$ cat config.mk
export PLATFORM = ihp-sg13g2
export DESIGN_NAME = mem_access_stage
export DESIGN_NICKNAME = d
export VERILOG_FILES = /design/src/rtl/mem_access_stage.sv
export SDC_FILE = /design/constraint.sdc
export NUM_CORES = 1
export LEC_CHECK = 0
export BUFFER_PORTS_ARGS = -buffer_cell sg13g2_buf_4
export CAP_MARGIN = 20
export CORE_AREA = 20 20 211 214
export DETAILED_ROUTE_END_ITERATION = 8
export DIE_AREA = 0 0 231 234
export PLACE_DENSITY = 0.77
export SLEW_MARGIN = 20
export SYNTH_ARGS = -nofsm -noshare
export SYNTH_HDL_FRONTEND = slang
export SYNTH_SLANG_ARGS = --single-unit
export TNS_END_PERCENT = 10
$ cat constraint.sdc
create_clock -name clock -period 1.4 [get_ports clock]
set_clock_uncertainty 0.2 [all_clocks]
set_input_delay 0.28 -clock clock [delete_from_list [all_inputs] [get_ports clock]]
set_output_delay 0.28 -clock clock [all_outputs]
set_load 0.01 [all_outputs]
$ cat src/rtl/mem_access_stage.sv
// Memory-access pipeline stage. It takes the execute result and retires a
// one-cycle writeback record. Memory ops run a req/ack transaction with data
// memory: big-endian byte lanes, sign/zero extension, alignment and timeout.
//
// Handshake: a transfer happens on a rising clock edge where in_valid and
// in_ready are both 1. in_ready depends only on state and reset, never on
// in_valid. mem_req stays high, with address, data, enables and direction
// stable, until the first edge where mem_ack = 1. mem_ack has no effect while
// mem_req is 0.
//
// Byte lanes are numbered big-endian. Lane 0 is the lowest address and holds
// bits [31:24] of a word. The lane number is in_alu[1:0].
module mem_access_stage #(
  parameter int unsigned MAX_WAIT = 15
) (
  input  logic        clock,
  input  logic        reset,
  input  logic        in_valid,
  output logic        in_ready,
  input  logic [31:0] in_pc,
  input  logic [31:0] in_alu,
  input  logic [31:0] in_rt,
  input  logic [2:0]  in_op,
  input  logic [4:0]  in_dest,
  output logic        mem_req,
  output logic        mem_we,
  output logic [31:0] mem_addr,
  output logic [31:0] mem_wdata,
  output logic [3:0]  mem_be,
  input  logic [31:0] mem_rdata,
  input  logic        mem_ack,
  output logic        wb_valid,
  output logic        wb_we,
  output logic [4:0]  wb_dest,
  output logic [31:0] wb_data,
  output logic [31:0] wb_pc,
  output logic        err_align,
  output logic        err_timeout,
  output logic        state_dbg
);

  localparam logic [2:0] OP_LW  = 3'b001;
  localparam logic [2:0] OP_LB  = 3'b010;
  localparam logic [2:0] OP_LBU = 3'b011;
  localparam logic [2:0] OP_SW  = 3'b100;
  localparam logic [2:0] OP_SB  = 3'b101;

  // wait_cnt holds the number of WAIT cycles already spent without an ack.
  // The cycle where it equals LIMIT is the MAX_WAIT-th WAIT cycle, so the
  // timeout takes effect on that cycle's edge.
  localparam logic [7:0] LIMIT = 8'(MAX_WAIT - 1);

  typedef enum logic {S_IDLE = 1'b0, S_WAIT = 1'b1} state_t;

  state_t      state, state_nxt;
  logic [7:0]  wait_cnt;
  logic [2:0]  op_q;
  logic [1:0]  lane_q;
  logic [4:0]  dest_q;
  logic [31:0] pc_q;

  logic        accept;
  logic        in_is_load, in_is_store, in_is_mem, in_misalign;
  logic        start_txn, done_ack, done_to;
  logic        q_is_load;
  logic [7:0]  rbyte;
  logic [31:0] load_val;
  logic [3:0]  sb_be;

  assign in_ready  = (state == S_IDLE) && !reset;
  assign accept    = in_valid && in_ready;
  assign state_dbg = state;

  // Decode the incoming op and check alignment.
  always_comb begin
    in_is_load  = (in_op == OP_LW) || (in_op == OP_LB) || (in_op == OP_LBU);
    in_is_store = (in_op == OP_SW) || (in_op == OP_SB);
    in_is_mem   = in_is_load || in_is_store;
    in_misalign = ((in_op == OP_LW) || (in_op == OP_SW)) && (in_alu[1:0] != 2'b00);
    sb_be       = 4'b1000;
    case (in_alu[1:0])
      2'd0:    sb_be = 4'b1000;
      2'd1:    sb_be = 4'b0100;
      2'd2:    sb_be = 4'b0010;
      default: sb_be = 4'b0001;
    endcase
  end

  // Select the byte lane from the returned data and extend it for the load type.
  always_comb begin
    q_is_load = (op_q == OP_LW) || (op_q == OP_LB) || (op_q == OP_LBU);
    rbyte     = mem_rdata[31:24];
    case (lane_q)
      2'd0:    rbyte = mem_rdata[31:24];
      2'd1:    rbyte = mem_rdata[23:16];
      2'd2:    rbyte = mem_rdata[15:8];
      default: rbyte = mem_rdata[7:0];
    endcase
    load_val = '0;
    case (op_q)
      OP_LW:   load_val = mem_rdata;
      OP_LB:   load_val = {{24{rbyte[7]}}, rbyte};
      OP_LBU:  load_val = {24'b0, rbyte};
      default: load_val = '0;
    endcase
  end

  // Next-state logic and transaction events.
  always_comb begin
    state_nxt = state;
    start_txn = 1'b0;
    done_ack  = 1'b0;
    done_to   = 1'b0;
    case (state)
      S_IDLE: begin
        if (accept && in_is_mem && !in_misalign) begin
          start_txn = 1'b1;
          state_nxt = S_WAIT;
        end
      end
      S_WAIT: begin
        if (mem_ack) begin
          done_ack  = 1'b1;
          state_nxt = S_IDLE;
        end else if (wait_cnt == LIMIT) begin
          done_to   = 1'b1;
          state_nxt = S_IDLE;
        end
      end
      default: state_nxt = S_IDLE;
    endcase
  end

  // State register.
  always_ff @(posedge clock) begin
    if (reset) state <= S_IDLE;
    else       state <= state_nxt;
  end

  // Memory request, transaction context, wait counter and retire record.
  always_ff @(posedge clock) begin
    if (reset) begin
      wait_cnt    <= '0;
      op_q        <= '0;
      lane_q      <= '0;
      dest_q      <= '0;
      pc_q        <= '0;
      mem_req     <= 1'b0;
      mem_we      <= 1'b0;
      mem_addr    <= '0;
      mem_wdata   <= '0;
      mem_be      <= '0;
      wb_valid    <= 1'b0;
      wb_we       <= 1'b0;
      wb_dest     <= '0;
      wb_data     <= '0;
      wb_pc       <= '0;
      err_align   <= 1'b0;
      err_timeout <= 1'b0;
    end else begin
      wb_valid    <= 1'b0;
      err_align   <= 1'b0;
      err_timeout <= 1'b0;

      if (start_txn) begin
        mem_req  <= 1'b1;
        mem_we   <= in_is_store;
        mem_addr <= {in_alu[31:2], 2'b00};
        if (in_op == OP_SB) begin
          mem_be    <= sb_be;
          mem_wdata <= {4{in_rt[7:0]}};
        end else begin
          mem_be    <= 4'b1111;
          mem_wdata <= (in_op == OP_SW) ? in_rt : 32'h0;
        end
        op_q     <= in_op;
        lane_q   <= in_alu[1:0];
        dest_q   <= in_dest;
        pc_q     <= in_pc;
        wait_cnt <= '0;
      end else if (done_ack || done_to) begin
        mem_req  <= 1'b0;
        wait_cnt <= '0;
      end else if (state == S_WAIT) begin
        wait_cnt <= wait_cnt + 8'd1;
      end

      if (accept && !in_is_mem) begin
        wb_valid <= 1'b1;
        wb_we    <= (in_dest != 5'd0);
        wb_data  <= in_alu;
        wb_dest  <= in_dest;
        wb_pc    <= in_pc;
      end else if (accept && in_misalign) begin
        wb_valid  <= 1'b1;
        wb_we     <= 1'b0;
        wb_data   <= '0;
        wb_dest   <= in_dest;
        wb_pc     <= in_pc;
        err_align <= 1'b1;
      end else if (done_ack) begin
        wb_valid <= 1'b1;
        wb_we    <= q_is_load && (dest_q != 5'd0);
        wb_data  <= q_is_load ? load_val : 32'h0;
        wb_dest  <= dest_q;
        wb_pc    <= pc_q;
      end else if (done_to) begin
        wb_valid    <= 1'b1;
        wb_we       <= 1'b0;
        wb_data     <= '0;
        wb_dest     <= dest_q;
        wb_pc       <= pc_q;
        err_timeout <= 1'b1;
      end
    end
  end

endmodule

# Word-level counts from Yosys, hierarchy flattened
# Cells that the tools add are included.
# op_classes
n_addsub	1
multipliers	0
n_div	0
order_cmp	0
n_eq_ne	13
n_shift	0
n_mux	40
n_bitwise	1
reduce_logical	29
# op_table
op	count
2-to-1 mux 32 bit	11
case mux 32 bit (3 select lines)	1
case mux 8 bit (3 select lines)	1
2-to-1 mux 1 bit	20
2-to-1 mux 5 bit	4
equality test 3 x 2 -> 1 bit (second input constant)	4
case mux 4 bit (3 select lines)	1
nonzero test 5 bit	2
adder 8 x 1 -> 8 bit (second input constant)	1
equality test 8 x 4 -> 1 bit (second input constant)	1
logical AND 1 bit	8
logical OR 1 bit	8
equality test 3 x 1 -> 1 bit (second input constant)	2
equality test 3 bit (second input constant)	2
equality test 2 x 1 -> 1 bit (second input constant)	2
equality test 2 bit (second input constant)	2
logical NOT 2 bit	2
2-to-1 mux 4 bit	1
nonzero test 2 bit	2
nonzero test 4 bit	1
OR reduction 4 bit	1
logical NOT 1 bit	3
OR reduction 3 bit	1
case mux 1 bit (2 select lines)	1
2 further kinds	2
# totals
register_bits	192
latch_bits	0
ram_bits	0
mem_bits_ro	0
input_bits	140
output_inout_bits	145
elab_cells	102
memories	0

# Depth between registers and ports, before layout
# Gate-level depths: netlist of the first run.
# logic_depth
depth_word	9
ltp_mapped	9
depth_no_buf	5

# Worst setup path before layout of the first run
# OpenSTA, ideal clock, no wires.
# synth_timing
path_kind	in2reg
from	input in_op[2]
to	register wb_data[4]
setup_time_ns	0.138
t_arrival_ns	1.122
t_required_ns	1.062
setup_slack_ns	-0.060
stages	8
path_buffers	3
cell_sequence	buf_2 > mux2_1 > or2_1 > a21o_1 > buf_4 > and2_1 > buf_2 > a221oi_1
# synth_between
elab_chain_len	7
elab_cells_between_ends	17
classes_between	eq/ne (5); mux (2); reduce/logical (10)
# synth_lines
item	line_no	text
start: declaration	23	input logic [2:0] in_op,
equality test 3 x 1 -> 1 bit or equality test 3 x 2 -> 1 bit (tied branches)	76, 79	
logical OR 1 bit (2 in a row)	76	in_is_load = (in_op == OP_LW) || (in_op == OP_LB) || (in_op == OP_LBU);
logical OR 1 bit	78	in_is_mem = in_is_load || in_is_store;
logical NOT 1 bit	188	if (accept && !in_is_mem) begin
logical AND 1 bit	188	
nonzero test 4 bit (no source line) or 2-to-1 mux 32 bit (tied branches)	--	
end signal: assignment	191	wb_data <= in_alu;
end signal: assignment	204	wb_data <= q_is_load ? load_val : 32'h0;
end: declaration	35	output logic [31:0] wb_data,
# Parallel ways exist; a longest one is shown, timed or not.
# A chain may end at the register's enable or synchronous reset.

# Worst setup path after layout of the first run
# layout_timing
from	register wait_cnt[7]
to	register wb_data[1]
# layout_between
elab_chain_len	5
# layout_lines
item	line_no	text
start: declaration	56	logic [7:0] wait_cnt;
start signal: assignment	185	wait_cnt <= wait_cnt + 8'd1;
equality test 8 x 4 -> 1 bit	125	end else if (wait_cnt == LIMIT) begin
2-to-1 mux 1 bit	125	
2-to-1 mux 1 bit	122	if (mem_ack) begin
2-to-1 mux 1 bit	114	case (state)
nonzero test 4 bit (no source line)	--	
# Every way passes these cells.

==> results of run 1 <==
## worst paths after layout
kind	to	slack, ps	cells after the start
setup / recovery	wb_data[1]$_SDFFE_PP0P_	-100	6
hold / removal	lane_q[0]$_SDFFE_PP0P_	30	4
setup reg to reg	wb_data[1]$_SDFFE_PP0P_	-100	6
hold reg to reg	pc_q[23]$_SDFFE_PP0P_	100	2
## per-stage QoR
step	hold slack (ps)	utilization, %
finish	33.1	79.3
global route	27.7	79.3
CTS	9.95	77.9
detailed placement	87.4	67.6
global placement	81.9	67.5
floorplan	77.6	-
## layer usage
metal	GRT usage (%)	vias to the layer above	wire length [um]
Metal5	0	-	21
Metal4	1.59	8	4240
Metal3	17.4	490	20500
Metal2	33.7	4664	28500
Metal1	-	4935	-
## report_power, final
group          internal [W]  total, W  switching [W]
Clock               0.00339   0.00514        0.00174
Sequential          0.00773   0.00782      0.0000943
Combinational      0.000988   0.00175       0.000766
Total                0.0121    0.0147        0.00260
## layout make-up
cell class                 count  area, um^2  share of cell area, %
sequential                   192        9410                   33.0
tie                          194        1410                   4.93
clock buffer                  49        1500                   5.27
multi-input combinational    630        6540                   22.9
timing repair buffer         604        9190                   32.2
inverter                      92         501                   1.75
## cell families after synthesis
group / count (synthesis) / synth area share [%]
compound gates: 270 / 16.9
xor+xnor: 9 / 0.758
buf+inv: 185 / 8.50
flops: 192 / 54.6
mux: 46 / 4.96
other cells: 2 / 0.0842
simple gates: 305 / 14.2
## cell usage after synthesis, types with 13 or more instances
cell type / count
buf_4: 13
mux2_1: 45
nor2_1: 59
buf_2: 45
inv_1: 92
dfrbpq_1: 192
a21oi_1: 119
buf_1: 28
nor3_1: 30
nand3_1: 32
o21ai_1: 48
a221oi_1: 56
nand2_1: 146
a22oi_1: 23
a21oi_2: 21
## timing repair
item / in CTS / in global routing
pin swaps: 7 / 52
resized for setup: 15 / 53
hold buffers: 129 / 0
endpoints found under the setup margin: 58 / 130
setup buffers: 1 / 9
hold endpoints to repair: 171 / 0
## registers in the layout, summed over array words and instances, names as in the netlist, 4 cells and up
name	count
wait_cnt	8
wb_dest	5
wb_data	32
mem_be	4
mem_wdata	32
pc_q	32
dest_q	5
wb_pc	32
mem_addr	30
## tightest hold or removal path, delay by kind of cell
family	cells	cell delay, ps
buffers and inverters	2	180
AND/OR/NAND/NOR	1	50
AO/OA/AOI/OAI	1	50
## cell usage in the layout, fill, tap and decap left out, types with 4 or more instances in the layout
cell type | synthesis | routed
buf_8 | 7 | 91
buf_1 | 28 | 91
inv_1 | 92 | 92
nor3_1 | 30 | 27
mux2_1 | 45 | 45
buf_4 | 13 | 298
a21oi_1 | 119 | 91
xnor2_1 | 4 | 4
tiehi | 1 | 192
nand2b_1 | 4 | 4
nor2b_1 | 5 | 4
dlygate4sd3_1 | 0 | 129
a221oi_1 | 56 | 56
buf_16 | 0 | 29
nor2_1 | 59 | 57
nor2_2 | 3 | 5
a22oi_1 | 23 | 23
nand2_1 | 146 | 146
a21oi_2 | 21 | 49
xor2_1 | 5 | 5
and2_1 | 10 | 9
buf_2 | 45 | 15
o21ai_1 | 48 | 48
nand3_1 | 32 | 32
dfrbpq_1 | 192 | 190
==> impl_metrics.toml, run 1 <==
[place]
gp_congestion = 0.562
io_buffer_count = 282
preCtsSetupSlack_ps = -483
dpl_cell_area_um2 = 24300
placedCellCount = 1574
dp_hpwl_um = 37000

[critical_path]
path_buf_inv = 1
critical_path_required_ps = 1420
cp_slowest_cell = "or4_1"
rr_startpoint = "wait_cnt[7]$_SDFFE_PP0P_"
crit_type = "flip-flop to flip-flop"
end_kind = "flip-flop"
crit_family = "simple AND/OR/NAND/NOR gates"
arrival_ps = 1520
cp_max_fo = 8
cp_cell_sequence = "or2_1, or4_1, a21o_2, buf_16, and2_2, a221oi_1"
cp-startpoint = "wait_cnt[7]$_SDFFE_PP0P_"
start_kind = "flip-flop"
cpPeakStageDelay_ps = 220

[timing]
rsz0062_at_grt = "yes"
drv_fanout = 1
max_freq_mhz = 666
worst_slack_ps = -101
tns_ps = -2600
finalCritPeriodShare_pct = 107
finalSetupViolCount = 62
relSlewSlack_pct = 87.9
finalCriticalPeriod_ps = 1500
worstMarginPinSlew_ps = 304
hold_viol_final = 0
maxSlewViolCount = 0

[floorplan]
ioPinCount = 285
dieArea_um2 = 54100
tap_cells = 0
fp-row-count = 50
die_w_um = 231
core_area_um2 = 36000
start_util_pct = 47.9
fp.dieH_um = 234

[global_route]
grt_pass1_vias = 10212
antenna_found_initial = 0
grt_max_degree = 17
grt-ovfl-total = 0
grt_pass1_wl_um = 77600
track_usage_pct = 12.6

[drt]
avgRoutedWirePerCell_um = 30.3
drc_errors = 0
routed_wl_um = 53300
vias = 10097
routed_via_density = 5.73
drt_pass1_iterations = 7
antenna_left = 0
drt_iter0_drc = 747

[flow_run]
max_cap_viol_count = 0

[synth]
synth_area_per_cell_um2 = 17.1
yosys-top-cells-area = "dfrbpq_1 55%, a21oi_1 6.3%, nand2_1 6.1%, mux2_1 4.7%, a221oi_1 4.7%"
synth_ff_type = "dfrbpq_1"
ys_warn_count = 1
synth_top_area_share_pct = 54.6
synthDistinctLibCells = 36
synth-seq-cells = 192
yosysTopAreaCell = "dfrbpq_1"
synthCells = 1009
netlist_area_um2 = 17200
seq_area_frac_synth_pct = 54.6

[worst_hold_path]
hold_path.startpoint = "in_alu[0]"
hp-class = "input pin to flip-flop"

[clock_network]
path_clk_slew_ps = 30
cts.sinks = 192
clk_latency_ps = 370
clk_path_buf_depth = 3
cts.htree.levels = 5
clockRootBuffer = "buf_8"
cts_tree = "done"
cts_buffers = 49

[cells_and_area]
finalNonFillerCells = 1761
drive_above_1_share_pct = 28.4
final_nets = 1903
final_cell_area_um2 = 28600
nFillCells = 1302
n_antenna_cell = 0
syn_to_final_growth_pct = 65.6

[power_and_ir_drop]
p_leak_nw = 780
vdd.ir_drop.worst_mv = 10.7
p_per_area_nw_per_um2 = 515
finalPower_w = 0.0147

[run_status]
outcome = "finished, violations left"
violations = "fanout limit, setup timing"
(Power assumes the default switching activity.)
==> run 2: changes to the inputs <==
Settings changed: CORE_AREA 20 20 211 214 to 20 20 229 232, DIE_AREA 0 0 231 234 to 0 0 249 252, PLACE_DENSITY 0.77 to 0.66.
==> impl_metrics.toml, run 2 (same netlist as run 1, synthesis figures left out) <==
[power_and_ir_drop]
p_per_area_nw_per_um2 = 519
vdd.ir_drop.worst_mv = 13.4
p_leak_nw = 1220
finalPower_w = 0.0146

[global_route]
antenna_found_initial = 0
track_usage_pct = 10.1
grt_max_degree = 17
grt-ovfl-total = 0
grt_pass1_wl_um = 72700
grt_pass1_vias = 9931

[timing]
hold_viol_final = 0
relSlewSlack_pct = 88.5
maxSlewViolCount = 0
finalSetupViolCount = 60
tns_ps = -1260
finalCritPeriodShare_pct = 105
drv_fanout = 1
max_freq_mhz = 680
worstMarginPinSlew_ps = 288
worst_slack_ps = -70.9
rsz0062_at_grt = "yes"
finalCriticalPeriod_ps = 1470

[cells_and_area]
drive_above_1_share_pct = 27.2
fin_util_pct = 64.8
final_nets = 1895
syn_to_final_growth_pct = 63.1
n_antenna_cell = 0
final_common_cell = "buf_4"
final_cell_area_um2 = 28100
mostFrequentLayoutCells = "299 x buf_4, 192 x tiehi, 191 x dfrbpq_1, 146 x nand2_1, 127 x dlygate4sd3_1"

[drt]
drt_pass1_iterations = 4
wl_metal2_um = 25800
drt_iter0_drc = 486
topRoutingLayerUsed = "Metal5"
routed_wl_um = 48100
wl_metal3_um = 20200
drc_errors = 0
avgRoutedWirePerCell_um = 27.4
wl_metal4_um = 2130
antenna_left = 0
routed_via_density = 5.35
vias = 9383

[place]
dpl_cell_area_um2 = 24100
io_buffer_count = 282
preCtsSetupSlack_ps = -288
gp_congestion = 0.556
dp_hpwl_um = 37200

[worst_hold_path]
hp-class = "input pin to flip-flop"

[critical_path]
crit_type = "flip-flop to flip-flop"
start_kind = "flip-flop"
arrival_ps = 1530
cp_slowest_cell = "or4_1"
cp_cell_sequence = "or2_1, or4_1, a21o_2, buf_16, buf_16, buf_16, mux2_1, a21oi_2"
critical_path_required_ps = 1460
end_kind = "flip-flop"
cp_max_fo = 8
crit_top_cell = "buf_16"
cpPeakStageDelay_ps = 220

[floorplan]
fp.dieH_um = 252
ioPinCount = 285
die_w_um = 249
fp-row-count = 55
tap_cells = 0
dieArea_um2 = 62700
core_area_um2 = 43400
start_util_pct = 39.7

[clock_network]
clockRootBuffer = "buf_8"
cts.htree.levels = 5
cts.sinks = 192
clk_latency_ps = 370
clk_path_buf_depth = 3
cts_tree = "done"
path_clk_slew_ps = 30
cts_buffers = 49

[run_status]
violations = "fanout limit, setup timing"
outcome = "finished, violations left"

[flow_run]
max_cap_viol_count = 0
## run 2: changes by cell type in the layout (fill, tap and decap cells not counted), sizes merged
cell | before | now
buf | 524 | 518
dlygate4sd3 | 129 | 127
## run 2: final timing paths
check	startpoint	end	slack, ps	cells past startpoint
hold reg to reg	pc_q[5]$_SDFFE_PP0P_	pc_q[5]$_SDFFE_PP0P_	100	2
hold / removal	mem_rdata[3]	wb_data[3]$_SDFFE_PP0P_	20	4
setup reg to reg	wait_cnt[7]$_SDFFE_PP0P_	wb_pc[3]$_SDFFE_PP0P_	-70	8
setup / recovery	wait_cnt[7]$_SDFFE_PP0P_	wb_pc[3]$_SDFFE_PP0P_	-70	8
## run 2: area by class of cell
class / instances / area (um^2)
clock buffers: 49 / 1500
fillers: 2109 / 15300
tie cells: 194 / 1410
inverters: 92 / 501
multi-input cells: 630 / 6460
flip-flops and latches: 192 / 9410
repair buffers: 596 / 8840
## run 2: report_power, final
| part | switching, W | internal [W] |
|---|---|---|
| clock network | 0.00173 | 0.00339 |
| logic | 0.000701 | 0.000943 |
| registers | 0.0000901 | 0.00773 |
| total | 0.00252 | 0.0121 |
## run 2: metrics by stage
stage | instances | hold WS, ps
global placement | 1570 | 85.2
floorplan | 1201 | 77.6
detailed placement | 1572 | 88.9
CTS | 1752 | 12.5
global route | 1753 | 32.1
finish | 1753 | 21.6
## run 2: layer usage
metal | up-vias | track usage [%]
Metal1 | 4902 | -
Metal2 | 4274 | 25.3
Metal3 | 203 | 15.2
Metal4 | 4 | 1.04
Metal5 | - | 0
## run 2: repair_timing
item / in CTS / in global routing
setup buffers: 6 / 2
hold buffers: 127 / 0
pin swaps: 31 / 17
resized for setup: 22 / 33
endpoints found under the setup margin: 78 / 137
hold endpoints to repair: 170 / 0
## run 2: critical path: cells and delay by family, from the launching register on
family / cells / cell delay (ps)
and+or+nand+nor: 2 / 320
buffers and inverters: 3 / 270
AOI/OAI and AO/OA: 2 / 250
DFF: 1 / 180
muxes: 1 / 130
